File: src/rtl/t5_pkg.sv
// Shared constants for the T5 execute-stage ALU.
// Contents: opcode[6:2] values, funct3 encodings for base and M-extension
// ops, and the multiply/divide sequencer state type.
package t5_pkg;

    localparam logic [4:0] OPC_OP    = 5'h0C;
    localparam logic [4:0] OPC_OPIMM = 5'h04;

    // Base integer funct3
    localparam logic [2:0] F3_ADD  = 3'd0;
    localparam logic [2:0] F3_SLL  = 3'd1;
    localparam logic [2:0] F3_SLT  = 3'd2;
    localparam logic [2:0] F3_SLTU = 3'd3;
    localparam logic [2:0] F3_XOR  = 3'd4;
    localparam logic [2:0] F3_SR   = 3'd5;
    localparam logic [2:0] F3_OR   = 3'd6;
    localparam logic [2:0] F3_AND  = 3'd7;

    // M-extension funct3
    localparam logic [2:0] F3_MUL    = 3'd0;
    localparam logic [2:0] F3_MULH   = 3'd1;
    localparam logic [2:0] F3_MULHSU = 3'd2;
    localparam logic [2:0] F3_MULHU  = 3'd3;
    localparam logic [2:0] F3_DIV    = 3'd4;
    localparam logic [2:0] F3_DIVU   = 3'd5;
    localparam logic [2:0] F3_REM    = 3'd6;
    localparam logic [2:0] F3_REMU   = 3'd7;

    typedef enum logic [1:0] {
        IDLE = 2'd0,
        MUL  = 2'd1,
        DIV  = 2'd2,
        DONE = 2'd3
    } state_t;

endpackage

File: src/rtl/t5_xalu_mdu.sv
// Iterative multiply/divide datapath for t5_xalu.
// Radix-2 shift-add multiply and restoring divide over a 2*XLEN accumulator,
// one bit per enabled cycle, with magnitude/sign handling around the core.
// Ports:
//   i_clk, i_rst   clock, asynchronous active-high reset
//   i_ena          enable; low freezes every register
//   i_start        start an M-op (caller already qualified it with idle/enable)
//   i_fn3          M-ext funct3
//   i_op1, i_op2   operands
//   o_idle_c       sequencer is idle (decode of state register)
//   o_done_c       sequencer is in DONE; o_res_c is the final result
//   o_busy         registered busy flag
//   o_res_c        sign-corrected, half/quotient/remainder-selected result
module t5_xalu_mdu #(
    parameter int unsigned XLEN = 32
) (
    input  logic            i_clk,
    input  logic            i_rst,
    input  logic            i_ena,
    input  logic            i_start,
    input  logic [2:0]      i_fn3,
    input  logic [XLEN-1:0] i_op1,
    input  logic [XLEN-1:0] i_op2,
    output logic            o_idle_c,
    output logic            o_done_c,
    output logic            o_busy,
    output logic [XLEN-1:0] o_res_c
);
    import t5_pkg::*;

    localparam int unsigned SLEN = $clog2(XLEN);
    localparam int unsigned AW   = 2 * XLEN;
    localparam logic [XLEN-1:0] MIN_NEG = {1'b1, {(XLEN-1){1'b0}}};

    state_t          r_state, w_state_nxt;
    logic [SLEN-1:0] r_cnt, w_cnt_nxt;
    logic [AW-1:0]   r_acc, w_acc_nxt;
    logic [XLEN-1:0] r_opb, w_opb_nxt;
    logic            r_neg_lo, w_neg_lo_nxt;
    logic            r_neg_hi, w_neg_hi_nxt;
    logic [2:0]      r_fn3, w_fn3_nxt;
    logic            r_busy, w_busy_nxt;

    // Issue-time operand conditioning
    logic            w_div_sgn, w_a_sgn, w_b_sgn, w_a_neg, w_b_neg;
    logic [XLEN-1:0] w_a_mag, w_b_mag;
    logic            w_div0, w_ovf;

    assign w_div_sgn = (i_fn3 == F3_DIV) || (i_fn3 == F3_REM);
    assign w_a_sgn   = i_fn3[2] ? w_div_sgn : ((i_fn3 == F3_MULH) || (i_fn3 == F3_MULHSU));
    assign w_b_sgn   = i_fn3[2] ? w_div_sgn : (i_fn3 == F3_MULH);
    assign w_a_neg   = w_a_sgn & i_op1[XLEN-1];
    assign w_b_neg   = w_b_sgn & i_op2[XLEN-1];
    assign w_a_mag   = w_a_neg ? -i_op1 : i_op1;
    assign w_b_mag   = w_b_neg ? -i_op2 : i_op2;
    assign w_div0    = i_fn3[2] & (i_op2 == '0);
    assign w_ovf     = i_fn3[2] & w_div_sgn & (i_op1 == MIN_NEG) & (&i_op2);

    // Multiply step: add multiplicand into the high half when the LSB is set, then shift right
    logic [XLEN:0]   w_mul_sum;
    logic [AW-1:0]   w_mul_acc;
    assign w_mul_sum = {1'b0, r_acc[AW-1:XLEN]} + (r_acc[0] ? {1'b0, r_opb} : {(XLEN+1){1'b0}});
    assign w_mul_acc = {w_mul_sum, r_acc[XLEN-1:1]};

    // Restoring divide step: accumulator holds {remainder, dividend/quotient}
    logic [XLEN:0]   w_rsh, w_diff;
    logic [AW-1:0]   w_div_acc;
    assign w_rsh     = {r_acc[AW-1:XLEN], r_acc[XLEN-1]};
    assign w_diff    = w_rsh - {1'b0, r_opb};
    assign w_div_acc = w_diff[XLEN] ? {w_rsh[XLEN-1:0], r_acc[XLEN-2:0], 1'b0}
                                    : {w_diff[XLEN-1:0], r_acc[XLEN-2:0], 1'b1};

    // Next-state and datapath update
    always_comb begin
        w_state_nxt  = r_state;
        w_cnt_nxt    = r_cnt;
        w_acc_nxt    = r_acc;
        w_opb_nxt    = r_opb;
        w_neg_lo_nxt = r_neg_lo;
        w_neg_hi_nxt = r_neg_hi;
        w_fn3_nxt    = r_fn3;
        case (r_state)
            IDLE: begin
                if (i_start) begin
                    w_fn3_nxt    = i_fn3;
                    w_cnt_nxt    = SLEN'(XLEN - 1);
                    w_neg_lo_nxt = w_a_neg ^ w_b_neg;
                    w_neg_hi_nxt = w_a_neg;
                    w_opb_nxt    = w_b_mag;
                    if (w_div0) begin
                        // quotient all ones, remainder = dividend, no sign fixup
                        w_acc_nxt    = {i_op1, {XLEN{1'b1}}};
                        w_neg_lo_nxt = 1'b0;
                        w_neg_hi_nxt = 1'b0;
                        w_state_nxt  = DONE;
                    end else if (w_ovf) begin
                        // quotient = dividend, remainder = 0
                        w_acc_nxt    = {{XLEN{1'b0}}, i_op1};
                        w_neg_lo_nxt = 1'b0;
                        w_neg_hi_nxt = 1'b0;
                        w_state_nxt  = DONE;
                    end else if (i_fn3[2]) begin
                        w_acc_nxt    = {{XLEN{1'b0}}, w_a_mag};
                        w_state_nxt  = DIV;
                    end else begin
                        w_acc_nxt    = {{XLEN{1'b0}}, w_b_mag};
                        w_opb_nxt    = w_a_mag;
                        w_state_nxt  = MUL;
                    end
                end
            end
            MUL: begin
                w_acc_nxt = w_mul_acc;
                if (r_cnt == '0) w_state_nxt = DONE;
                else             w_cnt_nxt   = r_cnt - SLEN'(1);
            end
            DIV: begin
                w_acc_nxt = w_div_acc;
                if (r_cnt == '0) w_state_nxt = DONE;
                else             w_cnt_nxt   = r_cnt - SLEN'(1);
            end
            DONE:    w_state_nxt = IDLE;
            default: w_state_nxt = IDLE;
        endcase
        w_busy_nxt = (w_state_nxt != IDLE);
    end

    // State and datapath registers
    always_ff @(posedge i_clk or posedge i_rst) begin
        if (i_rst) begin
            r_state  <= IDLE;
            r_cnt    <= '0;
            r_acc    <= '0;
            r_opb    <= '0;
            r_neg_lo <= 1'b0;
            r_neg_hi <= 1'b0;
            r_fn3    <= '0;
            r_busy   <= 1'b0;
        end else if (i_ena) begin
            r_state  <= w_state_nxt;
            r_cnt    <= w_cnt_nxt;
            r_acc    <= w_acc_nxt;
            r_opb    <= w_opb_nxt;
            r_neg_lo <= w_neg_lo_nxt;
            r_neg_hi <= w_neg_hi_nxt;
            r_fn3    <= w_fn3_nxt;
            r_busy   <= w_busy_nxt;
        end
    end

    // Sign fixup and result selection
    logic [AW-1:0]   w_prod;
    logic [XLEN-1:0] w_quo, w_rem;
    assign w_prod = r_neg_lo ? -r_acc : r_acc;
    assign w_quo  = r_neg_lo ? -r_acc[XLEN-1:0]  : r_acc[XLEN-1:0];
    assign w_rem  = r_neg_hi ? -r_acc[AW-1:XLEN] : r_acc[AW-1:XLEN];

    always_comb begin
        o_res_c = '0;
        case (r_fn3)
            F3_MUL:                       o_res_c = w_prod[XLEN-1:0];
            F3_MULH, F3_MULHSU, F3_MULHU: o_res_c = w_prod[AW-1:XLEN];
            F3_DIV, F3_DIVU:              o_res_c = w_quo;
            F3_REM, F3_REMU:              o_res_c = w_rem;
            default:                      o_res_c = '0;
        endcase
    end

    assign o_idle_c = (r_state == IDLE);
    assign o_done_c = (r_state == DONE);
    assign o_busy   = r_busy;

endmodule

File: src/rtl/t5_xalu.sv
// T5 execute-stage ALU: single-cycle base integer ops plus RV M-extension
// through the iterative t5_xalu_mdu sequencer.
// Build option: define T5_XALU_FASTMUL_EN for single-cycle multiplies
// (divides stay iterative).
// Ports:
//   sclk, srst   clock, asynchronous active-high reset
//   sena         pipeline enable; low freezes all state
//   dvld         issue request (ignored unless idle)
//   dopc         opcode[6:2]; dfn3 funct3; dfn7 funct7
//   dop1, dop2   rs1 and rs2/immediate operands
//   xbsy         busy; upstream holds operands and may not issue
//   mvld         one-cycle result valid
//   malu         result
module t5_xalu #(
    parameter int unsigned XLEN = 32
) (
    input  logic            sclk,
    input  logic            srst,
    input  logic            sena,
    input  logic            dvld,
    input  logic [4:0]      dopc,
    input  logic [2:0]      dfn3,
    input  logic [6:0]      dfn7,
    input  logic [XLEN-1:0] dop1,
    input  logic [XLEN-1:0] dop2,
    output logic            xbsy,
    output logic            mvld,
    output logic [XLEN-1:0] malu
);
    import t5_pkg::*;

    localparam int unsigned SLEN = $clog2(XLEN);

    logic            w_is_op, w_is_base, w_is_mop, w_sub, w_sra;
    logic            w_mdu_idle, w_mdu_done, w_mdu_start, w_issue, w_fast_mul;
    logic [XLEN-1:0] w_mdu_res, w_alu, w_sra_res, w_mul_res;
    logic [SLEN-1:0] w_shamt;
    logic            r_mvld;
    logic [XLEN-1:0] r_malu;
    logic            w_unused;

    // Decode; dfn7[0] is instruction bit 25, dfn7[5] is bit 30
    assign w_is_op   = (dopc == OPC_OP);
    assign w_is_base = (w_is_op & ~dfn7[0]) | (dopc == OPC_OPIMM);
    assign w_is_mop  = w_is_op & dfn7[0];
    assign w_sub     = w_is_op & dfn7[5];
    assign w_sra     = dfn7[5];
    assign w_shamt   = dop2[SLEN-1:0];
    assign w_issue   = dvld & sena & w_mdu_idle;
    assign w_unused  = ^{dfn7[6], dfn7[4:1]};

    // Base integer ALU
    assign w_sra_res = $signed(dop1) >>> w_shamt;
    always_comb begin
        w_alu = '0;
        case (dfn3)
            F3_ADD:  w_alu = w_sub ? (dop1 - dop2) : (dop1 + dop2);
            F3_SLL:  w_alu = dop1 << w_shamt;
            F3_SLT:  w_alu = {{(XLEN-1){1'b0}}, ($signed(dop1) < $signed(dop2))};
            F3_SLTU: w_alu = {{(XLEN-1){1'b0}}, (dop1 < dop2)};
            F3_XOR:  w_alu = dop1 ^ dop2;
            F3_SR:   w_alu = w_sra ? w_sra_res : (dop1 >> w_shamt);
            F3_OR:   w_alu = dop1 | dop2;
            F3_AND:  w_alu = dop1 & dop2;
            default: w_alu = '0;
        endcase
    end

`ifdef T5_XALU_FASTMUL_EN
    // Single-cycle multiply: sign-extend per operand signedness, keep 2*XLEN product
    logic [2*XLEN-1:0] w_mul_a, w_mul_b, w_mul_p;
    assign w_fast_mul = w_is_mop & ~dfn3[2];
    assign w_mul_a    = {{XLEN{((dfn3 == F3_MULH) || (dfn3 == F3_MULHSU)) & dop1[XLEN-1]}}, dop1};
    assign w_mul_b    = {{XLEN{(dfn3 == F3_MULH) & dop2[XLEN-1]}}, dop2};
    assign w_mul_p    = w_mul_a * w_mul_b;
    assign w_mul_res  = (dfn3 == F3_MUL) ? w_mul_p[XLEN-1:0] : w_mul_p[2*XLEN-1:XLEN];
`else
    assign w_fast_mul = 1'b0;
    assign w_mul_res  = '0;
`endif

    assign w_mdu_start = w_issue & w_is_mop & ~w_fast_mul;

    t5_xalu_mdu #(.XLEN(XLEN)) u_mdu (
        .i_clk    (sclk),
        .i_rst    (srst),
        .i_ena    (sena),
        .i_start  (w_mdu_start),
        .i_fn3    (dfn3),
        .i_op1    (dop1),
        .i_op2    (dop2),
        .o_idle_c (w_mdu_idle),
        .o_done_c (w_mdu_done),
        .o_busy   (xbsy),
        .o_res_c  (w_mdu_res)
    );

    // Output register; mvld drops on any enabled edge that produces no result
    always_ff @(posedge sclk or posedge srst) begin
        if (srst) begin
            r_malu <= '0;
            r_mvld <= 1'b0;
        end else if (sena) begin
            if (w_issue & w_is_base) begin
                r_malu <= w_alu;
                r_mvld <= 1'b1;
            end else if (w_issue & w_fast_mul) begin
                r_malu <= w_mul_res;
                r_mvld <= 1'b1;
            end else if (w_mdu_done) begin
                r_malu <= w_mdu_res;
                r_mvld <= 1'b1;
            end else begin
                r_mvld <= 1'b0;
            end
        end
    end

    assign malu = r_malu;
    assign mvld = r_mvld;

endmodule
File: config.mk
export PLATFORM = asap7
export DESIGN_NAME = t5_xalu
export DESIGN_NICKNAME = d
export VERILOG_FILES = /design/src/rtl/t5_pkg.sv /design/src/rtl/t5_xalu_mdu.sv /design/src/rtl/t5_xalu.sv
export SDC_FILE = /design/constraint.sdc
export NUM_CORES = 1
export LEC_CHECK = 0
export ABC_AREA = 1
export BUFFER_PORTS_ARGS = -buffer_cell BUFx2_ASAP7_75t_R
export CAP_MARGIN = 20
export CELL_PAD_IN_SITES_DETAIL_PLACEMENT = 2
export CELL_PAD_IN_SITES_GLOBAL_PLACEMENT = 2
export CORE_UTILIZATION = 40
export CORNER = TC
export CTS_CLUSTER_SIZE = 8
export DETAILED_ROUTE_END_ITERATION = 12
export PLACE_DENSITY_LB_ADDON = 0.1
export REMOVE_ABC_BUFFERS = 1
export SYNTH_ARGS = -nofsm -noshare
export SYNTH_HDL_FRONTEND = slang
export SYNTH_SLANG_ARGS = --single-unit
File: constraint.sdc
# times in ps, capacitances in fF
create_clock -name sclk -period 480 [get_ports sclk]
set_input_delay 0 -clock sclk [delete_from_list [all_inputs] [get_ports sclk]]
set_output_delay 0 -clock sclk [all_outputs]
set_load 10 [all_outputs]
==> results of run 1 <==
## state kept, by name, summed over array words and instances (netlist names)
name and count:
mvld 1, u_mdu.r_neg_hi 1, u_mdu.o_busy 1, u_mdu.r_state 2, u_mdu.r_opb 32, u_mdu.r_fn3 3
u_mdu.r_acc 64, malu 32, u_mdu.r_cnt 5, u_mdu.r_neg_lo 1
## cell families (layout without fill, tap and decap cells)
logic type	Yosys count	after routing	synth area share [%]
adders and majority gates	13	13	0.444
and+or+nand+nor	1712	1712	33.5
xor gates and xnor gates	205	205	7.05
other	1	142	0.00938
buffers and inverters	817	907	9.50
DFF	142	142	11.5
AOI/OAI and AO/OA	1583	1583	37.9
## routing by layer
layer  global-route usage [%]  wire (um)
M7                      0.135         16
M6                    0.00948          1
M5                       5.33        904
M4                       3.47       1640
M3                       39.3      10300
M2                       37.4       6870
## through the flow
step                      setup WS (ps)  instance area, um2  power [uW]  hold slack (ps)
after CTS                          23.3                 496        4410           0.0455
after global routing               5.51                 496        4580           0.0983
after detailed placement           8.64                 484        3920             38.7
after floorplan                    -549                 452        3250             7.70
after global placement             13.5                 484        3900             39.6
final                              14.5                 496        4430             1.82
## cells in the final DEF (no fill, tap or decap), types with 28 or more instances in the layout
cell type	n
AND2x2	265
AND3x1	123
AND4x1	28
AO21x1	339
AO22x1	38
AOI21x1	468
AOI22x1	29
BUFx2	176
BUFx3	125
DFFASRHQNx1	142
INVx1	539
NAND2x1	542
NAND3x1	48
NOR2x1	541
OA21x2	150
OAI21x1	469
OR3x1	102
TIEHIx1	142
XNOR2x2	56
XOR2x2	149
## layout make-up
cell class	count	area (um2)	share of cell area, %
multi-input cells	3513	368	74.2
clock buffers	22	6.27	1.26
clock inverters	10	1.11	0.223
flip-flops and latches	142	53.8	10.8
tie cells	142	6.21	1.25
repair buffers	324	27.3	5.49
inverters	551	24.3	4.90
well taps	316	9.21	1.86
## power breakdown
group	internal [uW]	leakage, uW	switching [uW]	total (uW)
Clock	286	0.0109	189	475
Sequential	507	0.0246	144	651
Combinational	1220	0.342	2090	3310
Total	2010	0.377	2420	4430
## what timing repair did
action                                 in CTS  in global routing
endpoints found under the hold margin     107                  0
hold buffers                               67                  0
setup endpoints to repair                   0                  0
## worst max-delay path: stages (launching register included)
cell	delay, ps
DFFASRHQNx1	75
INVx1	28
NOR2x1	22
NOR2x1	23
BUFx6f	32
NAND2x2	58
NAND2x2	89
INVx3	47
AOI22x1	25
## worst max-delay path by stage
stage                                 from         endpoint  slack (ps)
final                     u_mdu.r_state[1]   u_mdu.r_acc[3]          14
after global routing      u_mdu.r_state[1]   u_mdu.r_acc[3]           6
after CTS                   u_mdu.r_acc[0]         malu[14]          23
after detailed placement           dop2[0]   u_mdu.r_acc[2]           9
after global placement             dop2[0]   u_mdu.r_acc[2]          13
after floorplan           u_mdu.r_state[1]  u_mdu.r_acc[15]        -549
==> impl_results.md, run 1 <==
- Global-route wire length before repair: about 27 mm
- Die width: around 36 um
- Gate Count Post-Synth: 4473
- Area grow syn2layout: 6.45%
- Synthesized area: 466 um2
- Hold Path End: malu[0]
- Gr usage total: between 15 and 20%
- Worst hold-check path type: in -> reg
- Critical path type: reg -> reg
- Worst Path Arrival: ~530 ps
- Synth area leader: OAI21x1
- Share of post-route cells with drive strength above 1: between 20% and 30%
- DRT iter0 DRCs: between 500 and 600
- # rows: ~130
- RR Endpoint: u_mdu.r_acc[3]
- R2R depth: 8
- Inserted Diodes: 0
- Syn avg cell area: 0.104 um2
- Max clock buf depth: 2
- Non-filler instance count after layout: 5020
- Clk_skew: roughly 11 ps
- Drt total wl: slightly below 20 mm
- Core Footprint: roughly 1200 um2
- Nets: about 4.8k
- Rel. slew slack: roughly 25%
- Htree depth: 4
- PwrDens: roughly 8900 nW/um2
- Final setup violation count: 0
- Status: complete, no violations
- Via density: between 8 and 9
- CP Capture Type: flip-flop
- Yosys warns: 1
- Max Slew Vio Count: 0
- GP Congestion: slightly below 0.7
- Fin crit period: 466 ps
- Area share of the largest cell type after synthesis: approximately an eighth
- TritonCTS buffer count: 17
- Dpl cells: 4921
- Peak fanout along the critical path: 29
- Post-DRT Antenna Nets: 0
- DIE HEIGHT: 36.1 um
- Die area: roughly 1300 um2
- Via count: between 40k and 50k
- RSZ-0062 raised after global routing: false
- CTS root buffer: BUFx8
- Asr flop ratio synth: 100%
- Residual DRC: 0
- # fillers: roughly 8.4k
- Worst-path clk slew: 14 ps
- Number of synthesized register bits: around 140
- DR WL/cell: around 3.9 um
- Worst reg2reg setup slack: between 10 and 15 ps
- Sum Neg Setup Slack: 0 ps
- Worst reg2reg startpoint: u_mdu.r_state[1]
- Vias in the first global route: 38.2k
- Top-count cell post-synth: INVx1
- # Max-Cap Violations: 0
- Pre-antenna DRT Iters: 6
- Max Clock Freq: 2150 MHz
- Largest cells by area after synthesis: OAI21x1 12%, AOI21x1 12%, DFFASRHQNx1 12%
- Initial Utilization: 40.2%
- Hold Startpoint: dfn3[0]
- Worst Setup Start Kind: flip-flop
- Static leakage: around 0.38 uW
- Main synth FF type: DFFASRHQNx1
- Post-synth top cells: 546 x INVx1, 542 x NAND2x1, 541 x NOR2x1
- CP required: between 500 and 600 ps
- Pin slew with the least headroom to its limit: roughly 240 ps
- Hold Path Depth: 6
- Clk Latency, worst-skew pair: a little under 90 ps
- Final Hold Vio Count: 0
- Peak VDD IR: 5.10 mV
- Clock net sink count: approximately 140
- Buffers on Ports: ~110
- Post-DP HPWL: 16.7 mm
- Setup repair bufs after CTS: 0
- Congestion Overflow GR: 0
- Synth cell types: 44
- CTS tree: built
- IO Count: 117
- Core Util, Final: 42.8%
- Seq/Total Area, Yosys: 11.5%
- Largest net degree at the start of global routing: just over 70
- Final Cycle Share: between 90% and 100%
(Power assumes the default switching activity.)
==> run 2: changes to the inputs <==
--- a/config.mk
+++ b/config.mk
@@ -10,7 +10,8 @@
 export CAP_MARGIN = 20
 export CELL_PAD_IN_SITES_DETAIL_PLACEMENT = 2
 export CELL_PAD_IN_SITES_GLOBAL_PLACEMENT = 2
-export CORE_UTILIZATION = 40
+export CORE_MARGIN = 1.2
+export CORE_UTILIZATION = 41
 export CORNER = TC
 export CTS_CLUSTER_SIZE = 8
 export DETAILED_ROUTE_END_ITERATION = 12
@@ -18,4 +19,6 @@
 export REMOVE_ABC_BUFFERS = 1
 export SYNTH_ARGS = -nofsm -noshare
 export SYNTH_HDL_FRONTEND = slang
+export SYNTH_HIERARCHICAL = 1
+export SYNTH_MINIMUM_KEEP_SIZE = 0
 export SYNTH_SLANG_ARGS = --single-unit
==> run 2 against run 1 <==
Against the previous run: first-iteration DRC count shrank 0.68%; flip-flop and latch count is the same; via count grew 1.0%; routed wire length grew 1.2%; utilization grew 1.6 points; sequential share of layout area shrank 0.26 points; maximum frequency is essentially flat.
==> impl_results.md, run 2 <==
- Top-count cell post-synth: NAND2x1
- Clk Latency, worst-skew pair: between 80 and 90 ps
- Seq/Total Area, Yosys: between 10% and 20%
- Number of synthesized register bits: 142
- Most frequent cells in the layout: 637 x NAND2x1, 538 x NOR2x1, 523 x AOI21x1
- Post-DP HPWL: 16.8 mm
- Max Slew Vio Count: 0
- Initial Utilization: between 40% and 50%
- Status: complete, no violations
- # Max-Cap Violations: 0
- GP Congestion: approximately 0.66
- RR Endpoint: u_mdu/r_acc[49]
- Via count: about 43k
- Gr usage total: approximately 18%
- Worst hold slack: 6.09 ps
- Dpl cells: 5004
- Post-route cell area: 509 um2
- CP required: 542 ps
- Crit path setup slack, layout: 14.2 ps
- RSZ-0062 raised after global routing: false
- Largest cells by area after synthesis: AOI21x1 13%, NAND2x1 12%, OAI21x1 12%
- Synth cell types: between 40 and 50
- Inserted Diodes: 0
- Sequential fraction of design power: between 10 and 15%
- # fillers: between 8k and 9k
- Comb pwr share: around four fifths
- Synth area leader: AOI21x1
- Worst Path Arrival: approximately 530 ps
- Syn avg cell area: around 0.11 um2
- Die width: between 30 and 40 um
- WL M4: 1.66 mm
- Worst reg2reg startpoint: u_mdu/r_acc[0]
- Worst reg2reg setup slack: 14 ps
- Final Cycle Share: between 90% and 100%
- Clock net sink count: ~140
- Final Hold Vio Count: 0
- Sum Neg Setup Slack: 0 ps
- Static leakage: ~0.39 uW
- Global-route wire length before repair: between 20 and 30 mm
- PwrDens: 10100 nW/um2
- Area after DPL: about 500 um2
- Final setup violation count: 0
- Synthesized area: between 400 and 500 um2
- Hold Path End: u_mdu/r_opb[14]
- Largest net degree at the start of global routing: 62
- Top Metal Used: M7
- Post-synth top cells: 637 x NAND2x1, 538 x NOR2x1, 529 x INVx1
- Fin crit period: 466 ps
- Residual DRC: 0
- DRT iter0 DRCs: between 500 and 600
- Drt total wl: roughly 20 mm
- Hold Path Depth: 5
- Critical path type: reg -> reg
- Post-placement setup slack: roughly 26 ps
- Vias in the first global route: 38.3k
- R2R depth: 15
- Htree depth: 4
- Core Footprint: between 1000 and 1500 um2
- Via density: 8.47
- Nets: a little under 5k
- Hold Startpoint: sena
- M2 Routed Length: 6.85 mm
- Non-filler instance count after layout: 5103
- Gate Count Post-Synth: 4477
- Sw frac: a little under three fifths
- Setup repair bufs after CTS: 0
- Max Clock Freq: about 2100 MHz
- # rows: 125
- CP Capture Type: flip-flop
- IO Count: 117
- Worst Setup Start Kind: flip-flop
- Biggest register: u_mdu/r_acc
- Worst-path clk slew: between 10 and 15 ps
- Congestion Overflow GR: 0
- Main synth FF type: DFFASRHQNx1
- Yosys warns: 33
- CTS root buffer: BUFx8
- Die area: 1330 um2
- Max reg flops: between 60 and 70
- Buffers on Ports: roughly 110
- Internal: between 2000 and 2500 uW
- Clock power frac: roughly 9%
- Area of the multi-input gates: around 370 um2
- Clk_skew: 10.5 ps
- Post-DRT Antenna Nets: 0
- Most common cell after layout, fill and taps aside: NAND2x1
- Sequential cell area: 53.8 um2
- TritonCTS buffer count: 17
- Max clock buf depth: 2
- Pin slew with the least headroom to its limit: approximately 230 ps
- DIE HEIGHT: 36.4 um
- M3 WL: approximately 10 mm
- Peak VDD IR: between 4 and 5 mV
- Worst hold-check path type: in -> reg
- Area share of the largest cell type after synthesis: approximately an eighth
- DR WL/cell: 3.91 um
- Rel. slew slack: between 20 and 30%
- Psw: 2910 uW
- Asr flop ratio synth: 100%
- Share of post-route cells with drive strength above 1: a little under a quarter
- Peak fanout along the critical path: 22
- Area grow syn2layout: 7.29%
- CTS tree: built
- Pre-antenna DRT Iters: 5
-- run 2: cell count changes after synthesis, moves of 14 or more --
cell / delta
NAND2x1: +95
BUFx2: -80
AND2x2: -73
AO21x1: -62
AOI21x1: +55
BUFx6f: +27
BUFx3: +19
OA21x2: -18
INVx1: -17
AND3x1: -14
OAI22x1: +14
-- run 2: timing repair --
action / in CTS / in global routing
endpoints found under the setup margin: 0 / 3
gates resized for setup: 0 / 2
hold endpoints to repair: 129 / 0
hold buffers: 68 / 0
-- run 2: metal layers --
metal / vias up / track usage [%]
M2: 25300 / 37.0
M1: 15200 / -
M6: 4 / 0
M7: - / 0
M3: 2362 / 39.7
M5: 4 / 5.53
M4: 312 / 2.99
-- run 2: per-stage QoR --
stage               utilization [%]  power, uW
finish                         44.4       5130
global route                   44.4       5280
CTS                            44.4       5110
detailed placement             43.3       4620
global placement               43.3       4600
floorplan                         -       3730
-- run 2: cell type report --
cell class	instances	share of cell area, %
Sequential cell	142	10.6
Timing Repair Buffer	385	6.34
Multi-Input combinational cell	3543	73.7
Clock buffer	17	1.04
Tap cell	313	1.79
Inverter	547	4.81
Tie cell	142	1.22
Clock inverter	14	0.542
-- run 2: power by group through the flow --
stage               clock network, uW  logic [uW]  registers [uW]
global placement                    0        3970             632
global route                      475        4170             635
CTS                               462        4020             627
finish                            461        4040             628
floorplan                           0        3020             710
detailed placement                  0        3990             635
-- run 2: logic make-up (layout without fill, tap and decap cells) --
kind of cell | Yosys count | after routing | share of synthesized area, %
simple gates | 1730 | 1730 | 33.4
fa+ha+maj | 11 | 11 | 0.381
flops | 142 | 142 | 11.4
xor+xnor | 236 | 236 | 8.00
compound gates | 1566 | 1566 | 37.3
other cells | 2 | 142 | 0.0185
buf+inv | 790 | 963 | 9.59
-- run 2: worst max-delay path by stage --
stage,endpoint,slack (ps),from
6_report,u_mdu/r_acc[49],14,u_mdu/r_acc[0]
5_1_grt,u_mdu/r_acc[49],7,u_mdu/r_acc[0]
4_1_cts,u_mdu/r_opb[30],9,u_mdu/r_state[1]
3_5_place_dp,u_mdu/r_acc[57],26,u_mdu/r_acc[0]
3_3_place_gp,u_mdu/r_acc[57],36,u_mdu/r_acc[0]
2_1_floorplan,u_mdu/r_cnt[1],-226,u_mdu/r_state[0]
-- run 2: worst max-delay path: stages (launching register included) --
cell and delay, ps:
DFFASRHQNx1 73, BUFx6f 33, INVx4 28, NAND2x1 24, INVx1 17, FAx1 36
INVx1 19, NAND3x1 25, AOI21x1 25, AOI21x1 34, OAI21x1 29, AOI21x1 30
NAND2x1 16, AOI21x1 16, AOI21x1 15, AOI21x1 13
==> run 3: changes to the inputs <==
--- a/config.mk
+++ b/config.mk
@@ -8,10 +8,10 @@
 export ABC_AREA = 1
 export BUFFER_PORTS_ARGS = -buffer_cell BUFx2_ASAP7_75t_R
 export CAP_MARGIN = 20
-export CELL_PAD_IN_SITES_DETAIL_PLACEMENT = 2
-export CELL_PAD_IN_SITES_GLOBAL_PLACEMENT = 2
+export CELL_PAD_IN_SITES_DETAIL_PLACEMENT = 1
+export CELL_PAD_IN_SITES_GLOBAL_PLACEMENT = 1
 export CORE_MARGIN = 1.2
-export CORE_UTILIZATION = 41
+export CORE_UTILIZATION = 50
 export CORNER = TC
 export CTS_CLUSTER_SIZE = 8
 export DETAILED_ROUTE_END_ITERATION = 12
==> run 3 against run 2 <==
Against the previous run: first-iteration DRC count increased by 13%; via count is 3.4% lower; final cell count fell by 1.0%; critical path depth is the same; clock skew is 3.1 ps lower; clock power down 3%; power shrank 3.6%; critical path type unchanged; largest power group unchanged.
==> impl_results.md, run 3 (synthesis gave the netlist of run 2 again) <==
- Status: complete, no violations
- Worst-path clk slew: between 10 and 15 ps
- Final Hold Vio Count: 0
- DR WL/cell: 3.35 um
- Max Clock Freq: 2150 MHz
- Peak fanout along the critical path: 4
- Drt total wl: roughly 17 mm
- Fin crit period: roughly 460 ps
- Worst Path Arrival: roughly 520 ps
- Largest net degree at the start of global routing: 68
- Most common cell after layout, fill and taps aside: NAND2x1
- Post-DP HPWL: 14.4 mm
- R2R depth: 15
- Via density: around 8.3
- Biggest register: u_mdu/r_acc
- Via count: 41.8k
- Clk Latency, worst-skew pair: between 80 and 90 ps
- RR Endpoint: u_mdu/r_acc[61]
- Worst setup path end: u_mdu/r_acc[61]
- # rows: approximately 110
- Worst hold-check path type: in -> reg
- Die width: approximately 33 um
- Final Cycle Share: a little over nine tenths
- Rel. slew slack: between 10% and 20%
- Static leakage: between 0.3 and 0.4 uW
- Vias in the first global route: approximately 38k
- Buffers on Ports: about 110
- CP Capture Type: flip-flop
- Peak VDD IR: between 4 and 5 mV
- CTS tree: built
- Htree depth: 4
- Clock net sink count: roughly 140
- Clk_skew: around 7.4 ps
- Die area: approximately 1100 um2
- DRT iter0 DRCs: approximately 660
- GP Congestion: 0.697
- Nets: between 4k and 5k
- Residual DRC: 0
- Worst reg2reg setup slack: 15 ps
- Post-DRT Antenna Nets: 0
- CP Launch Point: u_mdu/r_acc[0]
- Core Footprint: 937 um2
- Initial Utilization: ~51%
- DIE HEIGHT: between 30 and 40 um
- RSZ-0062 raised after global routing: false
- Max Slew Vio Count: 0
- TritonCTS buffer count: 17
- Global-route wire length before repair: 23.8 mm
- PwrDens: about 10000 nW/um2
- Final setup violation count: 0
- Pin slew with the least headroom to its limit: approximately 270 ps
- Worst hold slack: 4.67 ps
- CP required: ~540 ps
- Max clock buf depth: 2
- Worst Setup Start Kind: flip-flop
- Core Util, Final: between 50 and 60%
- Inserted Diodes: 0
- Gr usage total: about 18%
- Area grow syn2layout: 6.33%
- Max reg flops: 64
- Critical path type: reg -> reg
- Worst reg2reg startpoint: u_mdu/r_acc[0]
- Most frequent cells in the layout: 637 x NAND2x1, 538 x NOR2x1, 523 x INVx1, 523 x AOI21x1, 475 x OAI21x1
- Congestion Overflow GR: 0
- Share of post-route cells with drive strength above 1: approximately 22%
- IO Count: ~120
- # Max-Cap Violations: 0
- Pre-antenna DRT Iters: 4
- CTS root buffer: BUFx8
[run 3: per-stage QoR]
| stage | instances | worst slack [ps] | TNS, ps | power (uW) | cell area (um2) |
|---|---|---|---|---|---|
| finish | 5050 | 15.5 | 0 | 4940 | 504 |
| global route | 5050 | 8.05 | 0 | 5100 | 504 |
| global placement | 4941 | 25.5 | 0 | 4420 | 492 |
| CTS | 5048 | 20.7 | 0 | 4910 | 504 |
| floorplan | 4374 | -226 | -14830 | 3730 | 459 |
| detailed placement | 4941 | 20.1 | 0 | 4450 | 492 |
[run 3: how the worst min path moves through the flow]
stage,startpoint,to,depth (start not counted)
4_1_cts,dop2[14],u_mdu/r_opb[14],5
2_1_floorplan,dfn3[2],u_mdu/r_acc[22],2
5_1_grt,dop2[5],u_mdu/r_opb[5],4
3_5_place_dp,srst,u_mdu/r_opb[2],2
6_report,dfn7[0],u_mdu/r_cnt[4],5
3_3_place_gp,srst,u_mdu/r_opb[2],2
[run 3: repair_timing]
action / CTS / global route
endpoints found under the hold margin: 145 / 0
hold buffers: 75 / 0
setup endpoints to repair: 0 / 3
setup buffers: 0 / 2
gates resized for setup: 0 / 0
[run 3: cell type report]
class | instances | area, um2
clock inverter | 11 | 1.05
clock buffer | 21 | 5.70
tap | 283 | 8.25
sequential | 142 | 53.8
inverter | 547 | 24.4
tie | 142 | 6.21
timing repair buffer | 361 | 29.9
fill | 7604 | 433
multi-input combinational | 3543 | 375
[run 3: worst max-delay path: stages (launching register included)]
cell and delay [ps]:
DFFASRHQNx1 65, BUFx3 27, BUFx3 21, OR3x1 47, INVx1 22, FAx1 28, INVx1 19, NAND3x1 16
AOI21x1 29, AOI21x1 32, OAI21x1 40, NAND2x1 20, OAI21x1 23, OR2x2 25, NAND2x1 10, AOI21x1 11
[run 3: metal layers]
metal / GRT usage (%) / wire, um / vias up / part of all wire (%)
M7: 0.526 / 60 / - / 0.36
M3: 41.4 / 9150 / 2459 / 54
M5: 5.82 / 830 / 17 / 4.9
M1: - / - / 15200 / -
M2: 36.3 / 5340 / 23800 / 32
M6: 0.0111 / 5 / 14 / 0.030
M4: 2.40 / 1510 / 322 / 8.9
[run 3: where the power goes]
part           switching (uW)  internal, uW  total (uW)
sequential                127           515         642
clock                     186           261         447
combinational            2420          1430        3850
